## src/rtl/pipeline_sequencer.sv

```systemverilog
// rtl/pipeline_sequencer.sv - PC, condition flags and issue/flush/memory-stall control for the vector core
// Optional feature macro: SEQ_FLAG_FORWARD_EN (forward same-cycle CMP result into condition evaluation)
module pipeline_sequencer #(
    parameter int PC_BITS      = 10,
    parameter int RESET_PC     = 0,
    parameter int FLUSH_CYCLES = 2,
    parameter int MEM_TIMEOUT  = 15
) (
    input  logic               clk,
    input  logic               rst,
    input  logic               start,
    input  logic               instr_valid,
    input  logic               is_cmp,
    input  logic [1:0]         cond,
    input  logic               enable_jump,
    input  logic [PC_BITS-1:0] jump_address,
    input  logic               enable_mem,
    input  logic               flag_end,
    input  logic               cmp_valid,
    input  logic               cmp_eq,
    input  logic               cmp_gt,
    input  logic               mem_ready,
    output logic [PC_BITS-1:0] pc,
    output logic               fetch_en,
    output logic               issue_en,
    output logic               flush,
    output logic               mem_req,
    output logic               halted,
    output logic               error
);

    typedef enum logic [2:0] {
        S_IDLE     = 3'd0,
        S_RUN      = 3'd1,
        S_FLUSH    = 3'd2,
        S_MEM_WAIT = 3'd3,
        S_HALT     = 3'd4
    } state_t;

    localparam logic [1:0]         C_COND_EQ    = 2'b00;
    localparam logic [1:0]         C_COND_GT    = 2'b01;
    localparam logic [1:0]         C_COND_AL    = 2'b10;
    localparam logic [1:0]         C_COND_NE    = 2'b11;
    localparam logic [PC_BITS-1:0] C_RESET_PC   = PC_BITS'(RESET_PC);
    localparam logic [PC_BITS-1:0] C_PC_ONE     = PC_BITS'(1);
    localparam logic [2:0]         C_FLUSH_LOAD = 3'(FLUSH_CYCLES);
    localparam logic [7:0]         C_MEM_LAST   = 8'(MEM_TIMEOUT - 1);

    state_t             r_state;
    state_t             w_next;
    logic [PC_BITS-1:0] r_pc;
    logic               r_z;
    logic               r_gt;
    logic               r_flush;
    logic               r_mem_req;
    logic               r_halted;
    logic               r_error;
    logic [2:0]         r_flush_cnt;
    logic [7:0]         r_mem_cnt;

    logic               w_z_eval;
    logic               w_gt_eval;
    logic               w_pass;
    logic               w_issue;
    logic               w_do_end;
    logic               w_do_jump;
    logic               w_do_mem;
    logic               w_mem_timeout;
    logic               w_restart;

`ifdef SEQ_FLAG_FORWARD_EN
    // A CMP result arriving this cycle takes precedence over the stored flags
    assign w_z_eval  = cmp_valid ? cmp_eq : r_z;
    assign w_gt_eval = cmp_valid ? cmp_gt : r_gt;
`else
    // Conditions see only flags stored by earlier CMPs
    assign w_z_eval  = r_z;
    assign w_gt_eval = r_gt;
`endif

    assign w_pass = is_cmp
                  | (cond == C_COND_AL)
                  | ((cond == C_COND_EQ) &  w_z_eval)
                  | ((cond == C_COND_NE) & ~w_z_eval)
                  | ((cond == C_COND_GT) &  w_gt_eval);

    assign w_issue = (r_state == S_RUN) & instr_valid & w_pass;

    // END wins over a jump, a jump wins over a memory access
    assign w_do_end  = w_issue & flag_end;
    assign w_do_jump = w_issue & ~flag_end & enable_jump;
    assign w_do_mem  = w_issue & ~flag_end & ~enable_jump & enable_mem;

    assign w_mem_timeout = (r_state == S_MEM_WAIT) & ~mem_ready & (r_mem_cnt == C_MEM_LAST);
    assign w_restart     = start & ((r_state == S_IDLE) | (r_state == S_HALT));

    // State register
    always_ff @(posedge clk) begin
        if (rst) begin
            r_state <= S_IDLE;
        end else begin
            r_state <= w_next;
        end
    end

    // Next-state selection
    always_comb begin
        w_next = r_state;
        case (r_state)
            S_IDLE: begin
                if (start) w_next = S_RUN;
            end
            S_RUN: begin
                if (w_do_end)       w_next = S_HALT;
                else if (w_do_jump) w_next = S_FLUSH;
                else if (w_do_mem)  w_next = S_MEM_WAIT;
            end
            S_FLUSH: begin
                if (r_flush_cnt <= 3'd1) w_next = S_RUN;
            end
            S_MEM_WAIT: begin
                if (mem_ready)          w_next = S_RUN;
                else if (w_mem_timeout) w_next = S_HALT;
            end
            S_HALT: begin
                if (start) w_next = S_RUN;
            end
            default: w_next = S_IDLE;
        endcase
    end

    // Combinational outputs
    always_comb begin
        fetch_en = (r_state == S_RUN);
        issue_en = w_issue;
        pc       = r_pc;
        flush    = r_flush;
        mem_req  = r_mem_req;
        halted   = r_halted;
        error    = r_error;
    end

    // Registered outputs derive from the state being entered so they line up with it
    always_ff @(posedge clk) begin
        if (rst) begin
            r_flush   <= 1'b0;
            r_mem_req <= 1'b0;
            r_halted  <= 1'b0;
            r_error   <= 1'b0;
        end else begin
            r_flush   <= w_do_jump;
            r_mem_req <= (w_next == S_MEM_WAIT);
            r_halted  <= (w_next == S_HALT);
            if (w_mem_timeout) begin
                r_error <= 1'b1;
            end else if (w_restart) begin
                r_error <= 1'b0;
            end
        end
    end

    // Condition flags: restart clears them, otherwise any valid CMP result is captured
    always_ff @(posedge clk) begin
        if (rst) begin
            r_z  <= 1'b0;
            r_gt <= 1'b0;
        end else if ((r_state == S_HALT) && start) begin
            r_z  <= 1'b0;
            r_gt <= 1'b0;
        end else if (cmp_valid) begin
            r_z  <= cmp_eq;
            r_gt <= cmp_gt;
        end
    end

    // Program counter
    always_ff @(posedge clk) begin
        if (rst) begin
            r_pc <= C_RESET_PC;
        end else begin
            case (r_state)
                S_IDLE, S_HALT: begin
                    if (start) r_pc <= C_RESET_PC;
                end
                S_RUN: begin
                    if (w_do_jump) begin
                        r_pc <= jump_address;
                    end else if (!w_do_end && !w_do_mem) begin
                        r_pc <= r_pc + C_PC_ONE;
                    end
                end
                S_MEM_WAIT: begin
                    if (mem_ready) r_pc <= r_pc + C_PC_ONE;
                end
                default: r_pc <= r_pc;
            endcase
        end
    end

    // Flush bubble down-counter and memory wait cycle counter
    always_ff @(posedge clk) begin
        if (rst) begin
            r_flush_cnt <= 3'd0;
            r_mem_cnt   <= 8'd0;
        end else begin
            if (w_do_jump) begin
                r_flush_cnt <= C_FLUSH_LOAD;
            end else if ((r_state == S_FLUSH) && (r_flush_cnt != 3'd0)) begin
                r_flush_cnt <= r_flush_cnt - 3'd1;
            end
            if ((r_state == S_MEM_WAIT) && (w_next == S_MEM_WAIT)) begin
                r_mem_cnt <= r_mem_cnt + 8'd1;
            end else begin
                r_mem_cnt <= 8'd0;
            end
        end
    end

endmodule
```

## config.mk

```make
export PLATFORM = asap7
export DESIGN_NAME = pipeline_sequencer
export DESIGN_NICKNAME = d
export VERILOG_FILES = /design/src/rtl/pipeline_sequencer.sv
export SDC_FILE = /design/constraint.sdc
export NUM_CORES = 1
export LEC_CHECK = 0
export BUFFER_PORTS_ARGS = -buffer_cell BUFx2_ASAP7_75t_R
export CAP_MARGIN = 25
export CORE_UTILIZATION = 36
export CORNER = WC
export DETAILED_ROUTE_END_ITERATION = 16
export PLACE_DENSITY_LB_ADDON = 0.08
export REMOVE_ABC_BUFFERS = 1
export SLEW_MARGIN = 15
export SYNTH_ARGS = -nofsm -noshare
export SYNTH_HDL_FRONTEND = slang
export SYNTH_SLANG_ARGS = --single-unit
export TNS_END_PERCENT = 50
```

## constraint.sdc

```tcl
# times in ps, capacitances in fF
create_clock -name clk -period 460 [get_ports clk]
set_input_delay 23 -clock clk [delete_from_list [all_inputs] [get_ports clk]]
set_output_delay 23 -clock clk [all_outputs]
set_load 1 [all_outputs]
```

Word level (Yosys, flattened, before mapping)
Cells that the tools add are included.
{"block": "op_classes", "shift": 0, "div": 0, "n_eq_ne": 13, "addsub": 3, "mul": 0, "muxes": 17, "reduce_logical": 17, "bitwise": 23, "n_lt_le_gt_ge": 1}
{"operator": "2-to-1 mux 10 bit", "n": 4}
{"operator": "case mux 10 bit (3 select lines)", "n": 1}
{"operator": "2-to-1 mux 3 bit", "n": 7}
{"operator": "AND 1 bit", "n": 13}
{"operator": "case mux 3 bit (4 select lines)", "n": 1}
{"operator": "adder 10 x 1 -> 10 bit, second input constant", "n": 1}
{"operator": "equality test 3 x 2 -> 1 bit, second input constant", "n": 3}
{"operator": "adder 8 x 1 -> 8 bit, second input constant", "n": 1}
{"operator": "equality test 8 x 4 -> 1 bit, second input constant", "n": 1}
{"operator": "OR reduction 2 bit", "n": 4}
{"operator": "equality test 3 bit, second input constant", "n": 2}
{"operator": "nonzero test 3 bit", "n": 2}
{"operator": "inverter 1 bit", "n": 5}
{"operator": "bitwise OR 1 bit", "n": 5}
{"operator": "equality test 2 bit, second input constant", "n": 2}
{"operator": "logical AND 1 bit", "n": 4}
{"operator": "2-to-1 mux 2 bit", "n": 2}
{"operator": "AND reduction 4 bit", "n": 1}
{"operator": "nonzero test 2 bit", "n": 2}
{"operator": "equality test 3 x 1 -> 1 bit, second input constant", "n": 1}
{"operator": "<= comparator 3 x 1 -> 1 bit, second input constant", "n": 1}
{"operator": "logical NOT 3 bit", "n": 1}
{"operator": "inequality test 3 x 1 -> 1 bit, second input constant", "n": 1}
{"operator": "subtractor 3 x 1 -> 3 bit, second input constant", "n": 1}
{"operator": "6 further kinds", "n": 8}
{"block": "totals", "output_inout_bits": 16, "mem_bits_ro": 0, "latchBits": 0, "n_memories": 0, "ramBits": 0, "regBits": 30}

Depth between registers and ports, before layout
Gate-level depths: netlist (run 1).
{"block": "logic_depth", "ltp_word": 17, "depth_mapped": 10}

Worst setup path before layout (run 1)
OpenSTA, ideal clock, no wires.
{"block": "synth_path", "path_type": "reg2reg", "from": "register r_pc[0] (netlist: pc[0])", "to": "register r_pc[8] (netlist: pc[8])", "setup_slack_ps": -38.8, "path_buffers": 1, "synth_period_minus_slack_ps": 498.8, "arrival_ps": 490.9, "path_stages_with_launch": 9, "path_cell_list": "DFFHQNx1 OR4x2 OR3x1 OR3x1 OR2x2 AO21x1 AO32x1 OA211x2 BUFx6f"}
{"block": "synth_via", "elab_chain_len": 4, "word_cells_on_any_way": 5, "cone_classes": "1 x add/sub; 4 x mux"}
{"item": "from (decl)", "line": "51", "rtl": "logic [PC_BITS-1:0] r_pc;"}
{"item": "from (signal assigned)", "line": "187", "rtl": "r_pc <= jump_address;"}
{"item": "from (signal assigned)", "line": "189", "rtl": "r_pc <= r_pc + C_PC_ONE;"}
{"item": "from (signal assigned)", "line": "193", "rtl": "if (mem_ready) r_pc <= r_pc + C_PC_ONE;"}
{"item": "adder 10 x 1 -> 10 bit (*)", "line": "189, 193"}
{"item": "2-to-1 mux 10 bit", "line": "188", "rtl": "end else if (!w_do_end && !w_do_mem) begin"}
{"item": "2-to-1 mux 10 bit", "line": "186", "rtl": "if (w_do_jump) begin"}
{"item": "case mux 10 bit (3 select lines) (*)", "line": "181", "rtl": "case (r_state)"}
Every way passes the cells marked *; elsewhere a longest branch is shown, timed or not. The select of a mux whose other input is x is not followed.
A chain may end at the register's enable or synchronous reset.

Worst setup path in the final report (run 1)
{"block": "layout_path", "from": "register r_pc[2] (netlist: pc[2])", "to": "register r_pc[8] (netlist: pc[8])"}
Same word-level chain as after synthesis.

==> reports/results.tsv, run 1 <==
metric	value	unit
Critical Path Start Type	register	
fmax	2232	MHz
main combinational cell family by area after synthesis	simple AND/OR/NAND/NOR gates	
Mapped Area	24.48	um2
placer congestion estimate	0.5293	
CP required	528	ps
Worst-path clk slew	47	ps
Final Cell Area	30.50	um2
share of layout cells above drive strength 1	41.15	%
number of global-route vias before repair	1950	
DR WL/cell	1.563	um
chip height	10.25	um
status	complete, no violations	
RR Startpoint	pc[2]$_SDFFE_PP0P_	
first-pass GRT wire length	820	um
Die Span X	10.25	um
maxcap violations	0	
Fin. Hold Viols	0	
maximum vdd drop	1.397	mV
Initial Util	36.82	%
DRC errors left	0	
RSZ-0062 raised after global routing	true	
Cells after Synth	209	
Hold Crit Class	in2reg	
Hold Slack	4.842	ps
Port Buffers	39	
worst-case clock buffer depth	2	
dpl ws	17.09	ps
slew at the pin closest to its max-slew limit	113.7	ps
Post-DP HPWL	396.5	um
Final Cycle Share	97.39	%
H-tree levels	2	
Yosys top cell area share	34.54	%
minimum clock period	448.0	ps
drt first pass iters	2	
pwr/cell area	4600	nW/um2
post-place instance area	29.01	um2
post-synthesis compound-gate area fraction	24.12	%
number of DRC markers in iteration 0	19	
CTS tree	built	
DR vias/cell	6.088	
GRT overflow	0	
critical setup path kind	reg2reg	
Nets	284	
Clock Sinks	29	
worst skew pair latency	74	ps
Adder-Cell Fraction of Synth Area	0	%
#FFs+latches synth	29	
Post-Syn Area per Cell	0.1171	um2
max-slew violation count	0	
Pleak	385.4	nW
XOR/XNOR Fraction of Synth Area	1.965	%
Yosys top cell by area	DFFHQNx1	
Arr. time, crit path	516	ps
# IOs	40	
Worst Min Path Start	jump_address[9]	
post-route ant nets	0	
Netlist cell types	26	
largest cells by area after synthesis	DFFHQNx1, OA211x2, NAND2x1	
synth warn	1	
setup ws final	12.01	ps
Clock Skew	8.091	ps
CP Capture Type	register	
sequential element share of the synthesized area	34.54	%
largest net degree at the start of global routing	13	
total power	0.0001403	W
Root Driver	BUFx2	
FP Rows	30	
Crit Path Max Fanout	2	
CTS Buf Count	5	
die area	105.0	um2
total number of vias	1948	
Worst Setup SP	pc[2]$_SDFFE_PP0P_	
final setup violating endpoints	0	
Ant. Diodes	0	
Slew headroom	64.48	%
post-layout util	45.88	%
Core Region	66.48	um2
GRT Overall Usage	6.222	%
DRT Wirelength	500	um
simple-gate share of the synthesized area	28.41	%
area delta synth->final	24.60	%
[metal layers]
layer  vias up  routed length (um)  track usage (%)
M1         811                   -                -
M2        1028                 218            13.88
M3          83                 225            12.14
M4          26                  38            2.364
M5           0                  17            1.877
M6           0                   0                0
M7           -                   0                0
[worst max-delay path, cell delays in order, from the launching register on]
cell and delay, ps:
DFFHQNx1 91, OR4x2 75, OR3x1 52, OR3x1 52, OR2x2 40, AO21x1 34
AO32x1 44, OA211x2 53
[kinds of logic (layout without fill, tap and decap cells)]
group	count (synthesis)	in the layout
and+or+nand+nor	76	76
AOI/OAI and AO/OA	53	53
DFF	29	29
buffers and inverters	48	99
xor gates and xnor gates	3	3
[stage by stage]
stage                     TNS [ps]  cells
after global placement           0    308
after global routing        -1.947    320
final                            0    320
after CTS                        0    318
after detailed placement         0    308
after floorplan             -103.1    194
[power breakdown]
group / switching (W) / total, W / internal (W)
clock: 0.0000204 / 0.0000491 / 0.0000288
sequential: 0.00000136 / 0.0000624 / 0.0000609
combinational: 0.0000140 / 0.0000288 / 0.0000145
[cell type report]
| cell class | instances | area (um2) |
|---|---|---|
| clock buffer | 7 | 0.9185 |
| fill | 385 | 35.98 |
| inverter | 33 | 1.458 |
| multi-input combinational | 132 | 13.53 |
| sequential | 29 | 8.456 |
| tap | 60 | 1.750 |
| timing repair buffer | 59 | 4.389 |
[final timing paths]
kind,slack (ps),cells past startpoint,to
max,12,7,pc[8]$_SDFFE_PP0P_
min,5,3,pc[9]$_SDFFE_PP0P_
max reg2reg,12,7,pc[8]$_SDFFE_PP0P_
min reg2reg,101,2,r_mem_cnt[6]$_SDFF_PP0_
[Yosys cell counts]
library cell,number
AOI211x1,1
AOI21x1,6
AO21x1,14
NAND2x1,17
INVx1,33
AO31x2,1
AND3x1,12
XOR2x2,3
OAI21x1,2
AO22x1,1
OR4x2,1
AND4x1,3
OR3x1,14
AND4x2,1
AND2x2,10
OA211x2,13
OR4x1,2
OR2x4,1
NOR2x1,8
DFFHQNx1,29
OA21x2,4
OR2x2,5
NAND3x1,2
AO32x1,11
BUFx2,13
BUFx6f,2
[state kept, by name (all words and copies together) (netlist names)]
signal / cells
r_z: 1
pc: 10
flush: 1
r_gt: 1
error: 1
mem_req: 1
r_state: 3
r_flush_cnt: 3
r_mem_cnt: 8
[layout by cell type (no fill, tap or decap), types with 3 or more instances in the layout]
cell type  synthesis  final
OA21x2             4      4
BUFx2             13     62
NOR2x1             8      8
DFFHQNx1          29     29
NAND2x1           17     17
AO21x1            14     14
AND4x1             3      3
AND2x2            10      9
INVx1             33     32
AND3x1            12     12
OR3x1             14     14
OA211x2           13     13
OR2x2              5      5
AO32x1            11     11
XOR2x2             3      3
AOI21x1            6      6
[repair_timing]
item,4_1_cts,5_1_grt
hold buffers,3,0
hold endpoints to repair,9,0
setup endpoints to repair,0,6
setup buffers,0,2
resized for setup,0,3
No activity file was read; power rests on OpenSTA's default activity.
==> run 2: changes to the inputs <==
--- a/config.mk
+++ b/config.mk
@@ -12,6 +12,7 @@
 export DETAILED_ROUTE_END_ITERATION = 16
 export PLACE_DENSITY_LB_ADDON = 0.08
 export REMOVE_ABC_BUFFERS = 1
+export SETUP_SLACK_MARGIN = 15.0
 export SLEW_MARGIN = 15
 export SYNTH_ARGS = -nofsm -noshare
 export SYNTH_HDL_FRONTEND = slang
==> run 2 against run 1 <==
Effect of this change:
- non-clock buffer count rose by 3
- highest routed layer unchanged
- critical path depth did not move
- clock skew fell by 0.30 ps
- sequential share of layout area fell by 0.26 points
- via count rose by 1.4%
==> reports/results.tsv, run 2 (synthesis gave the netlist of run 1 again) <==
metric	value	unit
RR Startpoint	pc[3]$_SDFFE_PP0P_	
chip height	10.25	um
Final Cycle Share	96.72	%
worst-case clock buffer depth	2	
Initial Util	36.82	%
maximum vdd drop	1.397	mV
Fin. Hold Viols	0	
multi-input logic area	13.54	um2
post-route ant nets	0	
Worst-path clk slew	46	ps
DRC errors left	0	
FP Rows	30	
Slew headroom	64.22	%
area delta synth->final	25.79	%
placer congestion estimate	0.5293	
slew at the pin closest to its max-slew limit	114.5	ps
DRT Wirelength	501	um
critical setup path kind	reg2reg	
drt first pass iters	3	
FF-to-FF setup slack	15	ps
Hold Crit Class	in2reg	
final setup violating endpoints	0	
GRT Overall Usage	6.236	%
number of DRC markers in iteration 0	39	
number of global-route vias before repair	1953	
worst skew pair latency	74	ps
Pleak	391.0	nW
minimum clock period	444.9	ps
flip-flop count of the largest register after layout	10	
CTS Buf Count	5	
placed insts	308	
Ant. Diodes	0	
total power	0.0001410	W
RSZ-0062 raised after global routing	true	
DR vias/cell	6.118	
max-slew violation count	0	
post-place instance area	29.01	um2
total number of vias	1976	
CTS tree	built	
# IOs	40	
Post-DP HPWL	396.5	um
first-pass GRT wire length	823	um
Hold Slack	4.342	ps
GRT overflow	0	
reg-to-reg endpoint	pc[8]$_SDFFE_PP0P_	
Worst Reg2Reg Path Length in Cells	7	
Fill cells	385	
Clock Skew	7.791	ps
status	complete, no violations	
Worst Min Path Start	jump_address[9]	
Port Buffers	39	
DR WL/cell	1.551	um
most frequent cells in the layout	BUFx2, INVx1, DFFHQNx1	
H-tree levels	2	
share of layout cells above drive strength 1	42.21	%
post-route insts no fill	323	
Critical Path Start Type	register	
pwr/cell area	4578	nW/um2
CP Capture Type	register	
Storage cell area	8.456	um2
die area	105.0	um2
Crit Path Max Fanout	2	
maxcap violations	0	
Nets	287	
Core Region	66.48	um2
largest net degree at the start of global routing	13	
post-layout util	46.32	%
Worst Hold End	pc[9]$_SDFFE_PP0P_	
Final Cell Area	30.79	um2
commonest non-fill, non-tap cell in the layout	BUFx2	
Die Span X	10.25	um
Clock Sinks	29	
fmax	2248	MHz
Arr. time, crit path	513	ps
Root Driver	BUFx2	
CP required	528	ps
WHS Path Cells	3	
==> run 2: changes by cell type in the layout (fill, tap and decap cells not counted), sizes merged <==
| cell | change |
|---|---|
| BUF | +3 |
==> run 2: layer usage <==
metal	wire length, um	track usage (%)	share of wire, %	up-vias
M7	0	0	0	-
M6	0	0	0	0
M5	17	1.877	3.4	0
M4	39	2.364	7.8	26
M3	227	12.14	45	85
M2	216	13.95	43	1048
M1	-	-	-	817
==> run 2: area by class of cell <==
cell class                      instances  area share [%]
Timing Repair Buffer                   62           15.15
Sequential cell                        29           27.46
Clock buffer                            7           2.983
Multi-Input combinational cell        132           43.99
Tap cell                               60           5.682
Inverter                               33           4.735
==> run 2: worst max-delay path, stage by stage, from the launching register on <==
cell and delay, ps:
DFFHQNx1 89, OR4x2 75, OR3x1 53, OR3x1 50, OR2x2 40, AO21x1 35
AO32x1 44, OA211x2 53
==> run 2: report_power, final <==
group          switching, W  internal (W)  leakage [nW]
sequential       0.00000133     0.0000609          74.6
clock             0.0000203     0.0000288          16.5
combinational     0.0000142     0.0000151           300
total             0.0000358      0.000105           391
==> run 2: worst max-delay path by stage <==
| stage | from | end | slack, ps | depth (start not counted) |
|---|---|---|---|---|
| floorplan | r_state[0]$_SDFF_PP0_ | pc[1]$_SDFFE_PP0P_ | -25 | 7 |
| global placement | r_z$_SDFFE_PP0P_ | mem_req$_SDFF_PP0_ | 16 | 9 |
| detailed placement | r_z$_SDFFE_PP0P_ | mem_req$_SDFF_PP0_ | 17 | 9 |
| CTS | r_z$_SDFFE_PP0P_ | pc[8]$_SDFFE_PP0P_ | 10 | 8 |
| global route | pc[3]$_SDFFE_PP0P_ | pc[8]$_SDFFE_PP0P_ | 3 | 7 |
| finish | pc[3]$_SDFFE_PP0P_ | pc[8]$_SDFFE_PP0P_ | 15 | 7 |
==> run 2: metrics by stage <==
step	TNS (ps)	worst slack, ps
finish	0	15.08
floorplan	-103.1	-25.43
global placement	0	15.93
global route	0	3.187
detailed placement	0	17.09
CTS	0	9.721
==> run 2: timing repair <==
item / in CTS / in global routing
gates resized for setup: 2 / 4
hold buffers: 3 / 0
endpoints found under the setup margin: 6 / 9
pin swaps: 0 / 7
endpoints found under the hold margin: 9 / 0
setup buffers: 0 / 5
==> run 3: changes to the inputs <==
--- a/config.mk
+++ b/config.mk
@@ -7,12 +7,13 @@
 export LEC_CHECK = 0
 export BUFFER_PORTS_ARGS = -buffer_cell BUFx2_ASAP7_75t_R
 export CAP_MARGIN = 25
+export CORE_ASPECT_RATIO = 1.4
 export CORE_UTILIZATION = 36
 export CORNER = WC
 export DETAILED_ROUTE_END_ITERATION = 16
 export PLACE_DENSITY_LB_ADDON = 0.08
+export RECOVER_POWER = 50
 export REMOVE_ABC_BUFFERS = 1
-export SETUP_SLACK_MARGIN = 15.0
 export SLEW_MARGIN = 15
 export SYNTH_ARGS = -nofsm -noshare
 export SYNTH_HDL_FRONTEND = slang
==> run 3 against run 2 <==
Effect of this change:
- worst hold slack improved by 0.36 ps
- clock power decreased by 13%
- fmax decreased by 0.89%
- worst setup slack got worse by 4.0 ps
- combinational power decreased by 1%
- critical path depth unchanged
- first-iteration DRC count decreased by 15%
- sequential power about the same
- utilization increased by 0.80 points
- total power decreased by 5.0%
- critical path type unchanged
- cell count increased by 3.7%
- clock-buffer cell count increased by 1
==> reports/results.tsv, run 3 (synthesis gave the netlist of run 1 again) <==
metric	value	unit
area delta synth->final	25.73	%
Initial Util	37.48	%
Final TNS setup	0	ps
maximum vdd drop	1.167	mV
share of layout cells above drive strength 1	41.51	%
post-route ant nets	0	
commonest non-fill, non-tap cell in the layout	BUFx2	
max-slew violation count	0	
Post-DP HPWL	420.7	um
number of DRC markers in iteration 0	33	
Worst-path clk slew	46	ps
die area	105.4	um2
first-pass GRT wire length	856	um
FP Rows	35	
RR Startpoint	pc[2]$_SDFFE_PP0P_	
minimum clock period	448.9	ps
slew at the pin closest to its max-slew limit	116.2	ps
placer congestion estimate	0.5780	
post-route insts no fill	335	
pwr/cell area	4353	nW/um2
setup ws final	11.11	ps
Worst Min Path Start	jump_address[0]	
Slew headroom	63.68	%
status	complete, no violations	
GRT overflow	0	
number of global-route vias before repair	1961	
final setup violating endpoints	0	
total power	0.0001340	W
CP Capture Type	register	
most frequent cells in the layout	BUFx2, INVx1, DFFHQNx1	
Fin. Hold Viols	0	
maxcap violations	0	
Hold Slack	4.703	ps
worst skew pair latency	74	ps
chip height	11.76	um
Ant. Diodes	0	
Worst Setup SP	pc[2]$_SDFFE_PP0P_	
critical setup path kind	reg2reg	
Nets	288	
fmax	2228	MHz
RSZ-0062 raised after global routing	false	
Critical Path Start Type	register	
Root Driver	BUFx2	
DRC errors left	0	
total number of vias	1948	
CTS Buf Count	5	
DR vias/cell	5.815	
# IOs	40	
Port Buffers	39	
Pleak	384.2	nW
worst-case clock buffer depth	2	
Final Cycle Share	97.59	%
largest net degree at the start of global routing	13	
CTS tree	built	
Hold Crit Class	in2reg	
Crit Path Max Fanout	3	
Core Region	65.32	um2
dpl ws	16.06	ps
DR WL/cell	1.555	um
Arr. time, crit path	519	ps
Clock Sinks	29	
flip-flop count of the largest register after layout	10	
drt first pass iters	3	
placed insts	321	
Die Span X	8.969	um
Clock Skew	6.458	ps
H-tree levels	2	
CP required	530	ps
DRT Wirelength	521	um
GRT Overall Usage	6.399	%
[run 3: worst max-delay path, stage by stage, from the launching register on]
cell and delay, ps:
DFFHQNx1 88, OR4x2 74, OR3x1 52, OR3x1 56, OR2x2 42, AO21x1 35
AO32x1 44, OA211x2 53
[run 3: final cells by class]
| type | count | area (um2) |
|---|---|---|
| timing repair buffer | 63 | 4.695 |
| fill | 406 | 34.54 |
| sequential | 29 | 8.456 |
| multi-input combinational | 132 | 13.34 |
| inverter | 33 | 1.443 |
| clock buffer | 8 | 0.8019 |
| tap | 70 | 2.041 |
[run 3: final timing paths]
path | to | slack, ps | cells after the start
worst max-delay path | pc[8]$_SDFFE_PP0P_ | 11 | 7
worst min-delay path | pc[0]$_SDFFE_PP0P_ | 5 | 4
worst max register to register | pc[8]$_SDFFE_PP0P_ | 11 | 7
worst min register to register | r_mem_cnt[6]$_SDFF_PP0_ | 102 | 2
[run 3: repair_timing]
action,in CTS,in global routing
gates resized for setup,0,1
setup buffers,0,2
hold buffers,4,0
endpoints found under the hold margin,5,0
endpoints found under the setup margin,0,5
[run 3: power by group]
| group | internal [W] | leakage (nW) | total [W] | switching, W |
|---|---|---|---|---|
| clock network | 0.0000219 | 12.7 | 0.0000426 | 0.0000207 |
| logic | 0.0000149 | 297 | 0.0000291 | 0.0000139 |
| registers | 0.0000609 | 74.6 | 0.0000623 | 0.00000128 |
| total | 0.0000977 | 384 | 0.000134 | 0.0000358 |
[run 3: per-stage QoR]
stage	instance area [um2]	utilization [%]
after CTS	30.60	46.85
final	30.78	47.12
after global placement	29.51	45.18
after floorplan	23.24	-
after detailed placement	29.51	45.18
after global routing	30.78	47.12
[run 3: metal layers]
layer | up-vias | wire length [um] | GRT usage (%)
M1 | 821 | - | -
M2 | 1019 | 182 | 11.85
M3 | 82 | 275 | 14.34
M4 | 26 | 36 | 2.394
M5 | 0 | 26 | 2.309
M6 | 0 | 0 | 0
M7 | - | 0 | 0
